--- src/rtl/rscl_wb_sched_pkg.sv ---
// rscl_wb_sched_pkg: shared register/word types and the pending-load queue entry
package rscl_wb_sched_pkg;
  typedef logic [4:0] rnum_t;
  typedef logic [31:0] word_t;
  typedef struct packed {
    logic  wen;
    rnum_t rd;
  } lq_entry_t;
endpackage

--- src/rtl/rscl_wb_sched_if.sv ---
// rscl_wb_sched_if: issue, exec-writeback, load-response and RF-write signals of the writeback scheduler
interface rscl_wb_sched_if import rscl_wb_sched_pkg::*; ();
  logic  issue_valid;
  rnum_t issue_rs1;
  rnum_t issue_rs2;
  rnum_t issue_rd;
  logic  issue_wen;
  logic  issue_is_load;
  logic  issue_stall;
  logic  ex_wb_valid;
  rnum_t ex_wb_rd;
  word_t ex_wb_data;
  logic  ex_wb_ready;
  logic  d_d_valid;
  logic  d_d_ready;
  logic  d_d_err;
  word_t d_d_data;
  logic  rf_we;
  rnum_t rf_waddr;
  word_t rf_wdata;
  logic  load_err;
  rnum_t load_err_rd;
  logic  lq_idle;
  modport master (
    output issue_valid, issue_rs1, issue_rs2, issue_rd, issue_wen, issue_is_load,
    output ex_wb_valid, ex_wb_rd, ex_wb_data, d_d_valid, d_d_err, d_d_data,
    input  issue_stall, ex_wb_ready, d_d_ready, rf_we, rf_waddr, rf_wdata,
    input  load_err, load_err_rd, lq_idle
  );
  modport slave (
    input  issue_valid, issue_rs1, issue_rs2, issue_rd, issue_wen, issue_is_load,
    input  ex_wb_valid, ex_wb_rd, ex_wb_data, d_d_valid, d_d_err, d_d_data,
    output issue_stall, ex_wb_ready, d_d_ready, rf_we, rf_waddr, rf_wdata,
    output load_err, load_err_rd, lq_idle
  );
endinterface

--- src/rtl/rscl_wb_sched_lq.sv ---
// rscl_wb_lq: in-order FIFO of pending loads; push is ignored when full, pop when empty
module rscl_wb_lq import rscl_wb_sched_pkg::*; #(
  parameter int LQ_DEPTH = 4,
  localparam int LQ_AW = $clog2(LQ_DEPTH)
) (
  input  logic           clk,
  input  logic           rst,
  input  logic           push,
  input  logic           pop,
  input  lq_entry_t      din,
  output lq_entry_t      head,
  output logic           full,
  output logic           empty,
  output logic [LQ_AW:0] count
);
  lq_entry_t mem_q [LQ_DEPTH];
  lq_entry_t mem_d [LQ_DEPTH];
  logic [LQ_AW-1:0] wp_q, wp_d, rp_q, rp_d;
  logic [LQ_AW:0] cnt_q, cnt_d;
  logic do_push, do_pop;
  assign full = cnt_q == (LQ_AW+1)'(LQ_DEPTH);
  assign empty = cnt_q == '0;
  assign count = cnt_q;
  assign head = mem_q[rp_q];
  assign do_push = push & !full;
  assign do_pop = pop & !empty;
  always_comb begin
    mem_d = mem_q;
    if (do_push) mem_d[wp_q] = din;
    wp_d = do_push ? wp_q + 1'b1 : wp_q;
    rp_d = do_pop ? rp_q + 1'b1 : rp_q;
    cnt_d = cnt_q + (LQ_AW+1)'(do_push) - (LQ_AW+1)'(do_pop);
  end
  always_ff @(posedge clk or posedge rst) begin
    if (rst) begin
      mem_q <= '{default: '0};
      wp_q <= '0;
      rp_q <= '0;
      cnt_q <= '0;
    end else begin
      mem_q <= mem_d;
      wp_q <= wp_d;
      rp_q <= rp_d;
      cnt_q <= cnt_d;
    end
  end
endmodule

--- src/rtl/rscl_wb_sched.sv ---
// rscl_wb_sched: RF write-port arbiter (loads first) and busy-bit scoreboard for in-flight loads
module rscl_wb_sched import rscl_wb_sched_pkg::*; #(
  parameter int LQ_DEPTH = 4,
  localparam int LQ_AW = $clog2(LQ_DEPTH)
) (
  input logic clk,
  input logic rst,
  rscl_wb_sched_if.slave b
);
  logic [31:0] busy_q, busy_d;
  logic load_err_q, load_err_d;
  rnum_t load_err_rd_q, load_err_rd_d;
  lq_entry_t head, din;
  logic lq_full, lq_empty, push, ld_acc, ld_wr;
  logic [LQ_AW:0] lq_count;
  // full is registered, so a load never pushes into a full queue even if a pop happens this cycle
  assign b.issue_stall = b.issue_valid & (busy_q[b.issue_rs1] | busy_q[b.issue_rs2] |
                         (b.issue_wen & busy_q[b.issue_rd]) | (b.issue_is_load & lq_full));
  assign push = b.issue_valid & !b.issue_stall & b.issue_is_load;
  assign din = '{wen: b.issue_wen, rd: b.issue_rd};
  assign ld_acc = b.d_d_valid & !lq_empty;
  assign ld_wr = ld_acc & !b.d_d_err & head.wen & (head.rd != '0);
  assign b.d_d_ready = !lq_empty;
  assign b.ex_wb_ready = !ld_wr;
  assign b.rf_we = ld_wr | (b.ex_wb_valid & (b.ex_wb_rd != '0));
  assign b.rf_waddr = ld_wr ? head.rd : b.ex_wb_rd;
  assign b.rf_wdata = ld_wr ? b.d_d_data : b.ex_wb_data;
  assign b.load_err = load_err_q;
  assign b.load_err_rd = load_err_rd_q;
  assign b.lq_idle = lq_count == '0;
  rscl_wb_lq #(.LQ_DEPTH(LQ_DEPTH)) u_lq (
    .clk(clk), .rst(rst), .push(push), .pop(ld_acc), .din(din),
    .head(head), .full(lq_full), .empty(lq_empty), .count(lq_count)
  );
  // busy clears at the same edge the RF commits, so a stalled reader sees the new value next cycle
  always_comb begin
    busy_d = busy_q;
    if (ld_acc & head.wen) busy_d[head.rd] = 1'b0;
    if (push & b.issue_wen) busy_d[b.issue_rd] = 1'b1;
    busy_d[0] = 1'b0;
    load_err_d = ld_acc & b.d_d_err;
    load_err_rd_d = load_err_d ? head.rd : load_err_rd_q;
  end
  always_ff @(posedge clk or posedge rst) begin
    if (rst) begin
      busy_q <= '0;
      load_err_q <= 1'b0;
      load_err_rd_q <= '0;
    end else begin
      busy_q <= busy_d;
      load_err_q <= load_err_d;
      load_err_rd_q <= load_err_rd_d;
    end
  end
endmodule
--- src/flat_wrapper.sv ---
// flat-port wrapper written by rule: the top's interface ports become plain ports
module rscl_wb_sched_flat import rscl_wb_sched_pkg::*;
#(
  parameter int LQ_DEPTH = 4,
  localparam int LQ_AW = $clog2(LQ_DEPTH)
)
  (clk, rst, b_issue_valid, b_issue_rs1, b_issue_rs2, b_issue_rd, b_issue_wen, b_issue_is_load, b_ex_wb_valid, b_ex_wb_rd, b_ex_wb_data, b_d_d_valid, b_d_d_err, b_d_d_data, b_issue_stall, b_ex_wb_ready, b_d_d_ready, b_rf_we, b_rf_waddr, b_rf_wdata, b_load_err, b_load_err_rd, b_lq_idle);
  rscl_wb_sched_if b_i ();
  input logic clk;
  input logic rst;
  input wire logic [$bits(b_i.issue_valid)-1:0] b_issue_valid;
  input wire logic [$bits(b_i.issue_rs1)-1:0] b_issue_rs1;
  input wire logic [$bits(b_i.issue_rs2)-1:0] b_issue_rs2;
  input wire logic [$bits(b_i.issue_rd)-1:0] b_issue_rd;
  input wire logic [$bits(b_i.issue_wen)-1:0] b_issue_wen;
  input wire logic [$bits(b_i.issue_is_load)-1:0] b_issue_is_load;
  input wire logic [$bits(b_i.ex_wb_valid)-1:0] b_ex_wb_valid;
  input wire logic [$bits(b_i.ex_wb_rd)-1:0] b_ex_wb_rd;
  input wire logic [$bits(b_i.ex_wb_data)-1:0] b_ex_wb_data;
  input wire logic [$bits(b_i.d_d_valid)-1:0] b_d_d_valid;
  input wire logic [$bits(b_i.d_d_err)-1:0] b_d_d_err;
  input wire logic [$bits(b_i.d_d_data)-1:0] b_d_d_data;
  output wire logic [$bits(b_i.issue_stall)-1:0] b_issue_stall;
  output wire logic [$bits(b_i.ex_wb_ready)-1:0] b_ex_wb_ready;
  output wire logic [$bits(b_i.d_d_ready)-1:0] b_d_d_ready;
  output wire logic [$bits(b_i.rf_we)-1:0] b_rf_we;
  output wire logic [$bits(b_i.rf_waddr)-1:0] b_rf_waddr;
  output wire logic [$bits(b_i.rf_wdata)-1:0] b_rf_wdata;
  output wire logic [$bits(b_i.load_err)-1:0] b_load_err;
  output wire logic [$bits(b_i.load_err_rd)-1:0] b_load_err_rd;
  output wire logic [$bits(b_i.lq_idle)-1:0] b_lq_idle;
  assign b_i.issue_valid = b_issue_valid;
  assign b_i.issue_rs1 = b_issue_rs1;
  assign b_i.issue_rs2 = b_issue_rs2;
  assign b_i.issue_rd = b_issue_rd;
  assign b_i.issue_wen = b_issue_wen;
  assign b_i.issue_is_load = b_issue_is_load;
  assign b_i.ex_wb_valid = b_ex_wb_valid;
  assign b_i.ex_wb_rd = b_ex_wb_rd;
  assign b_i.ex_wb_data = b_ex_wb_data;
  assign b_i.d_d_valid = b_d_d_valid;
  assign b_i.d_d_err = b_d_d_err;
  assign b_i.d_d_data = b_d_d_data;
  assign b_issue_stall = b_i.issue_stall;
  assign b_ex_wb_ready = b_i.ex_wb_ready;
  assign b_d_d_ready = b_i.d_d_ready;
  assign b_rf_we = b_i.rf_we;
  assign b_rf_waddr = b_i.rf_waddr;
  assign b_rf_wdata = b_i.rf_wdata;
  assign b_load_err = b_i.load_err;
  assign b_load_err_rd = b_i.load_err_rd;
  assign b_lq_idle = b_i.lq_idle;
  rscl_wb_sched #(.LQ_DEPTH(LQ_DEPTH)) u_core (.clk(clk), .rst(rst), .b(b_i));
endmodule
--- config.mk ---
export PLATFORM = ihp-sg13g2
export DESIGN_NAME = rscl_wb_sched_flat
export DESIGN_NICKNAME = d
export VERILOG_FILES = /design/src/rtl/rscl_wb_sched_pkg.sv /design/src/rtl/rscl_wb_sched_if.sv /design/src/rtl/rscl_wb_sched_lq.sv /design/src/rtl/rscl_wb_sched.sv /design/src/flat_wrapper.sv
export SDC_FILE = /design/constraint.sdc
export NUM_CORES = 1
export LEC_CHECK = 0
export ABC_CLOCK_PERIOD_IN_PS = 2100
export BUFFER_PORTS_ARGS = -buffer_cell sg13g2_buf_2
export CAP_MARGIN = 30
export CORE_MARGIN = 20
export CORE_UTILIZATION = 34
export DETAILED_ROUTE_END_ITERATION = 6
export GPL_ROUTABILITY_DRIVEN = 0
export PLACE_DENSITY_LB_ADDON = 0.1
export SLEW_MARGIN = 20
export SYNTH_ARGS = -nofsm -noshare
export SYNTH_HDL_FRONTEND = slang
export SYNTH_SLANG_ARGS = --single-unit
--- constraint.sdc ---
create_clock -name clk -period 2.1 [get_ports clk]
set_clock_uncertainty 0.05 [all_clocks]
set_input_delay 0 -clock clk [delete_from_list [all_inputs] [get_ports clk]]
set_output_delay 0 -clock clk [all_outputs]
set_load 0.05 [all_outputs]
==> flow_summary.ini, run 1 <==
[power]
p_leak_nw = 889
powerDensity_mw_per_mm2 = 600
peakVddDrop_mv = 10.3
p_total_mw = 6.21

[synth]
synth_nets = 547
synth_cell_type_count = 33
synth_cells = 455
ys_ff_latch = 68
synth_area_mm2 = 0.00827
seq_area_frac_synth_pct = 40.3
avgSynthCellArea_um2 = 18.2
yosysWarnings = 1

[final_layout]
fill_cells = 1440
drive_gt1_share_pct = 28.0
stdcell_count = 646
fin_nets = 728
fin_util_pct = 44.0
area_growth_syn_to_layout_pct = 25.1
multi_input_area_mm2 = 0.00434
regArea_mm2 = 0.00333
antenna_cells = 0

[global_route]
first_global_vias = 4410
grt.total_usage_pct = 7.49
grt_pass1_wl_um = 32100
grt_start_max_net_pins = 17
antenna_found_initial = 0
overflow = 0

[sta]
hold_viol = 0
fin_crit_sh_pct = 91.2
tightest_slew_ps = 328
tns_ps = 0
drv_fanout = 1
layout_setup_ws_ps = 185
rsz0062_at_grt = no
setup_viol = 0
max_slew_margin_pct = 86.9
fin_crit_ps = 1920
maxSlewViolCount = 0
max_freq_ghz = 0.522

[routing]
vias_per_cell = 6.50
post-route-drc-count = 0
drt-total-wl_um = 21700
first_pass_iters = 4
avgRoutedWirePerCell_um = 33.7
num_vias = 4200
drt_iter0_markers = 154
ant_nets = 0

[critical_path]
critPathRequiredTime_ps = 2050
endpoint_kind = output pin
cp_max_fo = 8
slowest_delay_ps = 250
cp_data_arrival_time_ps = 1870
path_cells = mux4_1 > and2_2 > nor2b_2 > and2_2 > buf_2 > buf_4 > mux2_1 > buf_2
r2r_start = u_core.busy_q[3]
reg2reg_slack_ps = 220
reg2reg_depth = 8
r2r-end = u_core.busy_q[24]
critPathLaunchType = flop
critPathSlowestCell = mux4_1
critical_path_class = flop to output pin

[placed_design]
dp_hpwl_um = 17700
numPlacedInstances = 609
port_buffers = 139
dpl_worst_slack_ps = 194

[floorplan]
io_pins = 140
die_area_mm2 = 0.0384
start_util_pct = 35.2
fp.coreArea_mm2 = 0.0235
fp.dieW_um = 196
die_h_um = 196
tapCellCount = 0
rows = 40

[run_status]
status = finished, violations left
violations = max-fanout violations

[clock_tree]
clkSinkCount = 68
cts_tree = done
clock-root-buffer = buf_8
insertion_delay_ps = 290
htree_num_levels = 4
cts_buffer_depth = 2
cts_buffers = 17
clkSlewWorstSetupHoldPaths_ps = 30

[hold_path]
hold_class = primary input to asynchronous set/reset pin

[run]
cap_violations = 0
[synthesized netlist by cell type]
cell      number  share of area [%]
nand2b_1      21                2.3
mux4_1        12                5.5
or2_2          1               0.13
xnor2_1        4               0.70
buf_16         1               0.55
nor4_2         4                1.1
xor2_1         1               0.18
nand4_1       15                2.0
nand2_1       19                1.7
mux2_1        85                 19
nor2_1        11               0.97
nor3_1        12                1.3
inv_1         16                1.1
nand3_1       14                1.5
and3_1         3               0.46
nor4_1         4               0.53
nor2b_1       13                1.4
dfrbpq_1      68                 40
buf_1          8               0.70
o21ai_1       75                8.2
buf_8          8                2.3
buf_4          9                1.6
nor2b_2        1               0.15
and4_2         1               0.20
a22oi_1        6               0.79
a221oi_1       7                1.2
and2_1         9               0.99
nand3b_1       4               0.61
and4_1         3               0.53
or4_1          1               0.18
buf_2         12                1.3
mux2_2         1               0.24
a21oi_1        6               0.66
[final cells by class]
cell class                 instances  share of cell area [%]
clock buffer                      17                    7.24
clock inverter                    12                   0.631
inverter                          16                   0.842
multi-input combinational        333                    41.9
sequential                        68                    32.2
timing repair buffer             200                    17.1
[cells by family (layout without fill, tap and decap cells)]
group	count (synthesis)	in the layout	synth area share [%]
buffers and inverters	54	245	7.48
AOI/OAI and AO/OA	94	94	10.9
DFF	68	68	40.3
muxes	98	98	24.4
and+or+nand+nor	136	136	16.0
xor gates and xnor gates	5	5	0.878
[flip-flops by register name (all words and copies together), names as in the netlist]
signal and flops:
u_core.busy_q 31, u_core.u_lq.rp_q 2, u_core.b.load_err 1, u_core.u_lq.mem_q 24
u_core.u_lq.wp_q 2, u_core.u_lq.count 3, u_core.b.load_err_rd 5
[metrics by stage]
step,hold slack [ps],area [µm²]
6_report,12.2,10300
5_1_grt,30.3,10300
4_1_cts,8.85,10300
3_5_place_dp,191,9410
3_3_place_gp,210,9410
2_1_floorplan,96.3,8280
[layer usage]
layer	GRT usage, %	part of all wire [%]	wire length, µm	vias to the layer above
Metal5	0	0	0	-
Metal1	-	-	-	2098
Metal3	11.1	40	8800	92
Metal2	19.6	57	12400	2010
Metal4	0.229	2.3	507	0
[power by group]
group,switching [mW],internal [mW]
Combinational,1.08,0.868
Sequential,0.252,2.36
Clock,0.486,1.15
[critical path, delay by kind of cell (launching register included)]
family | cells | cell delay (ps)
simple gates | 3 | 440
mux | 2 | 420
flops | 1 | 240
buf+inv | 3 | 450
[placed cells by master (no fill, tap or decap), drive strengths merged, types with 3 or more instances in the layout]
master,instances
buf,212
mux2,86
o21ai,75
dfrbpq,68
inv,28
nand2b,21
nand2,19
nand4,15
nand3,14
nor2b,14
mux4,12
nor3,12
nor2,11
and2,9
nor4,8
a221oi,7
a21oi,6
a22oi,6
dlygate4sd3,5
nand3b,4
xnor2,4
and4,4
and3,3
[what timing repair did]
item                       CTS  global route
hold buffers                 5             0
pin swaps                    0             1
setup endpoints to repair   23            22
hold endpoints to repair    14             0
setup buffers                0             3
gates resized for setup      3             3
[worst max-delay path by stage]
| stage | slack, ps | start | to |
|---|---|---|---|
| floorplan | 310 | u_core.u_lq.count[0] | b_rf_we |
| global placement | 190 | u_core.u_lq.rp_q[0] | b_rf_wdata[26] |
| detailed placement | 190 | u_core.u_lq.count[0] | b_rf_wdata[26] |
| CTS | 8 | u_core.u_lq.count[0] | b_rf_wdata[26] |
| global route | 30 | u_core.u_lq.rp_q[0] | b_rf_wdata[26] |
| finish | 180 | u_core.u_lq.rp_q[1] | b_rf_wdata[26] |
No activity file was read; power rests on OpenSTA's default activity.
==> run 2: changes to the inputs <==
CORE_ASPECT_RATIO = 1.2   (was default)
==> flow_summary.ini, run 2 (same netlist as run 1, synthesis figures left out) <==
[global_route]
first_global_vias = 4334
antenna_found_initial = 0
overflow = 0
grt.total_usage_pct = 7.65
grt_pass1_wl_um = 32400
grt_start_max_net_pins = 17

[critical_path]
cpMostUsedCell = nand2b_1
critPathLaunchType = flop
critical_path_class = flop to output pin
slowest_delay_ps = 290
critPathSlowestCell = dfrbpq_2
reg2reg_slack_ps = 240
critPathRequiredTime_ps = 2050
path_cells = mux4_1 > nor2_1 > nand2b_1 > nand2b_1 > and2_2 > buf_8 > buf_1 > mux2_1 > buf_2
cp_max_fo = 8
reg2reg_depth = 8
endpoint_kind = output pin
cp_data_arrival_time_ps = 1880

[hold_path]
hold_depth = 3
hold_class = primary input to flop

[routing]
drt-total-wl_um = 22100
first_pass_iters = 4
drt_iter0_markers = 298
num_vias = 4235
vias_per_cell = 6.56
ant_nets = 0
avgRoutedWirePerCell_um = 34.2
post-route-drc-count = 0

[sta]
hold_viol = 0
max_slew_margin_pct = 88.3
setup_viol = 0
fin_crit_ps = 1930
fin_crit_sh_pct = 91.7
tns_ps = 0
tightest_slew_ps = 294
max_freq_ghz = 0.519
maxSlewViolCount = 0
drv_fanout = 1
rsz0062_at_grt = no
worst_hold_slack_ps = 25.8

[clock_tree]
clkSinkCount = 68
cts_buffer_depth = 2
clkSlewWorstSetupHoldPaths_ps = 30
insertion_delay_ps = 300
cts_buffers = 17
htree_num_levels = 4
cts_tree = done
clock-root-buffer = buf_8

[floorplan]
rows = 44
die_h_um = 211
tapCellCount = 0
io_pins = 140
fp.dieW_um = 182
fp.coreArea_mm2 = 0.0236
die_area_mm2 = 0.0384
start_util_pct = 35.0

[final_layout]
largest_register_ffs = 31
fin_nets = 728
antenna_cells = 0
final_cell_mix = buf_2, mux2_1, o21ai_1
final_common_cell = buf_2
area_growth_syn_to_layout_pct = 25.1
drive_gt1_share_pct = 27.7
regMostFlops = u_core.busy_q
fill_cells = 1420

[power]
peakVddDrop_mv = 7.20
powerDensity_mw_per_mm2 = 602
p_leak_nw = 901

[run]
cap_violations = 0

[placed_design]
port_buffers = 139
dp_hpwl_um = 18000

[run_status]
violations = max-fanout violations
status = finished, violations left
run 2: what timing repair did:
| item | in CTS | in global routing |
|---|---|---|
| hold buffers | 4 | 0 |
| pin swaps | 0 | 1 |
| setup endpoints to repair | 35 | 16 |
| endpoints found under the hold margin | 10 | 0 |
| setup buffers | 1 | 3 |
| gates resized for setup | 3 | 3 |
run 2: worst paths after layout:
path                                              start                      end
worst min-delay path                      b_issue_rd[3]        u_core.busy_q[14]
worst max register to register         u_core.busy_q[2]         u_core.busy_q[7]
max in group asynchronous                           rst        u_core.busy_q[24]
worst max-delay path                u_core.u_lq.rp_q[0]           b_rf_wdata[13]
min in group asynchronous                           rst    u_core.u_lq.mem_q[13]
worst min register to register  u_core.b.load_err_rd[1]  u_core.b.load_err_rd[1]
run 2: worst max-delay path: cells and delay by family (launching register included):
kind	cells	cell delay, ps
simple gates	4	480
buf+inv	3	370
flops	1	290
mux	2	440
run 2: stage by stage:
stage / instance area (µm²) / utilization (%) / instances / worst slack (ps) / power [mW]
6_report: 10300 / 43.8 / 646 / 174 / 6.23
5_1_grt: 10300 / 43.8 / 646 / 40.8 / 6.51
4_1_cts: 10300 / 43.6 / 643 / 40.4 / 6.25
3_5_place_dp: 9410 / 39.8 / 609 / 144 / 4.57
3_3_place_gp: 9410 / 39.8 / 609 / 158 / 4.56
2_1_floorplan: 8280 / - / 455 / 313 / 4.01
run 2: metal layers:
metal	up-vias	share of wire, %	wire [µm]	GRT usage, %
Metal5	-	0	0	0
Metal3	108	38	8370	10.5
Metal4	0	3.3	740	0.232
Metal2	2031	59	13000	21.1
Metal1	2096	-	-	-
run 2: cell type report:
cell class              count  area, µm²  area share (%)
multi-input cells         333       4330            41.9
flip-flops and latches     68       3330            32.2
repair buffers            200       1780            17.2
clock buffers              17        749            7.24
inverters                  16       87.1           0.842
clock inverters            12       65.3           0.631
run 2: report_power, final:
part | switching, mW | total [mW] | internal (mW)
combinational | 1.10 | 1.97 | 0.871
clock | 0.487 | 1.64 | 1.16
sequential | 0.257 | 2.62 | 2.36
total | 1.84 | 6.23 | 4.39
==> run 3: changes to the inputs <==
ABC_AREA = 1   (was default)
==> flow_summary.ini, run 3 <==
[run_status]
status = finished, violations left
violations = max-fanout violations

[synth]
synth_cell_type_count = 31
synth_cells = 683
synth_commonest_cells = nand2_1, nand3_1, dfrbpq_1
synth_nets = 775
netlist.area_leader.share_pct = 36.5
synthMostInstantiatedCell = nand2_1
ys_ff_latch = 68
avgSynthCellArea_um2 = 13.4
yosysWarnings = 1
synth_ff_type = dfrbpq_1
synth_top_area_cell = dfrbpq_1
synth_top_cells_by_area = dfrbpq_1, nand2_1, nand3_1
synth_area_mm2 = 0.00912
seq_area_frac_synth_pct = 36.5

[global_route]
grt_pass1_wl_um = 38600
first_global_vias = 5083
grt.total_usage_pct = 8.47
overflow = 0
antenna_found_initial = 0
grt_start_max_net_pins = 17

[floorplan]
fp.dieW_um = 190
die_h_um = 219
fp.coreArea_mm2 = 0.0260
start_util_pct = 35.2
rows = 46
die_area_mm2 = 0.0416
io_pins = 140
tapCellCount = 0

[clock_tree]
cts_buffers = 17
clkSinkCount = 68
clkSlewWorstSetupHoldPaths_ps = 30
insertion_delay_ps = 300
cts_buffer_depth = 2
htree_num_levels = 4
cts_tree = done
clock-root-buffer = buf_8

[sta]
fin_crit_ps = 1890
max_slew_margin_pct = 86.2
tightest_slew_ps = 347
maxSlewViolCount = 0
setup_viol = 0
fin_crit_sh_pct = 89.9
hold_viol = 0
drv_fanout = 1
rsz0062_at_grt = no
tns_ps = 0
max_freq_ghz = 0.530

[power]
peakVddDrop_mv = 18.9
powerDensity_mw_per_mm2 = 560
p_leak_nw = 971

[final_layout]
area_growth_syn_to_layout_pct = 23.4
antenna_cells = 0
fin_nets = 974
drive_gt1_share_pct = 26.0
fill_cells = 1690
regMostFlops = u_core.busy_q
final_common_cell = nand2_1
largest_register_ffs = 31
stdcell_count = 892
final_cell_mix = nand2_1, buf_2, nand3_1

[run]
cap_violations = 0

[routing]
ant_nets = 0
drt_iter0_markers = 258
post-route-drc-count = 0
avgRoutedWirePerCell_um = 30.1
num_vias = 5286
vias_per_cell = 5.93
drt-total-wl_um = 26900
first_pass_iters = 5

[critical_path]
cpLargestDelayFamily = buffers and inverters
path_cells = dlygate4sd3_1 > buf_2 > inv_16 > nor2_2 > buf_2 > nand2_1 > nand2_1 > nor2_1 > nor2b_1 > nor2_2 > nand2_2 > nor2_2 > nor2_2 > nor2b_2 > nand3_1 > buf_2 > nor2b_2 > nand2_2 > buf_1 > o21ai_1
cp_data_arrival_time_ps = 2000
cp_max_fo = 8
reg2reg_slack_ps = 300
critPathLaunchType = primary input
cp_num_buf_inv = 6
slowest_delay_ps = 360
critical_path_class = primary input to flop
critPathRequiredTime_ps = 2210
cpMostUsedCell = nor2_2
endpoint_kind = flop
critPathSlowestCell = dlygate4sd3_1

[placed_design]
numPlacedInstances = 848
port_buffers = 139
dp_hpwl_um = 22300

[hold_path]
hold_class = primary input to flop
-- run 3: layer usage --
metal | up-vias | wire (µm) | GRT usage (%)
Metal1 | 2670 | - | -
Metal2 | 2502 | 15100 | 23.1
Metal3 | 114 | 10800 | 11.9
Metal4 | 0 | 963 | 0.236
Metal5 | - | 0 | 0
-- run 3: per-stage QoR --
stage | power, mW | utilization (%) | setup WS (ps) | hold WS, ps | cell area [µm²]
2_1_floorplan | 3.98 | - | 547 | 82.9 | 9120
3_3_place_gp | 4.63 | 39.3 | 210 | 188 | 10200
3_5_place_dp | 4.64 | 39.3 | 188 | 182 | 10200
4_1_cts | 6.31 | 43.0 | 2.18 | 24.9 | 11200
5_1_grt | 6.65 | 43.4 | 27.3 | 12.1 | 11300
6_report | 6.31 | 43.4 | 213 | 43.2 | 11300
-- run 3: report_power, final --
part	internal, mW	total (mW)	switching [mW]
clock	1.16	1.63	0.473
combinational	0.751	2.13	1.37
sequential	2.35	2.56	0.211
total	4.25	6.31	2.06
-- run 3: what timing repair did --
item	in CTS	in global routing
setup buffers	0	7
hold buffers	8	0
setup endpoints to repair	32	71
endpoints found under the hold margin	45	0
gates cloned	0	0
pin swaps	0	3
gates resized for setup	5	13
-- run 3: worst paths after layout --
| path | start | end | cells after the start |
|---|---|---|---|
| worst max-delay path | b_issue_rd[0] | u_core.u_lq.mem_q[16] | 20 |
| worst min-delay path | b_issue_is_load | u_core.u_lq.wp_q[0] | 6 |
| worst max register to register | u_core.busy_q[7] | u_core.u_lq.mem_q[16] | 15 |
| worst min register to register | u_core.b.load_err_rd[4] | u_core.b.load_err_rd[4] | 2 |
| max in group asynchronous | rst | u_core.busy_q[22] | 5 |
| min in group asynchronous | rst | u_core.busy_q[28] | 3 |
-- run 3: cell families (layout without fill, tap and decap cells) --
logic type | count (synthesis) | in the layout | synth area share (%)
AND/OR/NAND/NOR | 395 | 395 | 36.4
buffers and inverters | 103 | 312 | 11.8
AO/OA/AOI/OAI | 78 | 78 | 7.81
flip-flops | 68 | 68 | 36.5
multiplexers | 32 | 32 | 6.36
XOR/XNOR | 7 | 7 | 1.11
-- run 3: area by class of cell --
type	count	area, µm²	area share [%]
Clock buffer	17	749	6.65
Clock inverter	12	65.3	0.580
Inverter	68	435	3.87
Multi-Input combinational cell	512	4730	42.0
Sequential cell	68	3330	29.6
Timing Repair Buffer	215	1950	17.3
-- run 3: tightest hold or removal path, stage by stage --
cell,delay (ps)
buf_2,60
nand2_1,30
inv_1,40
nand3_1,50
buf_2,110
xnor2_1,60
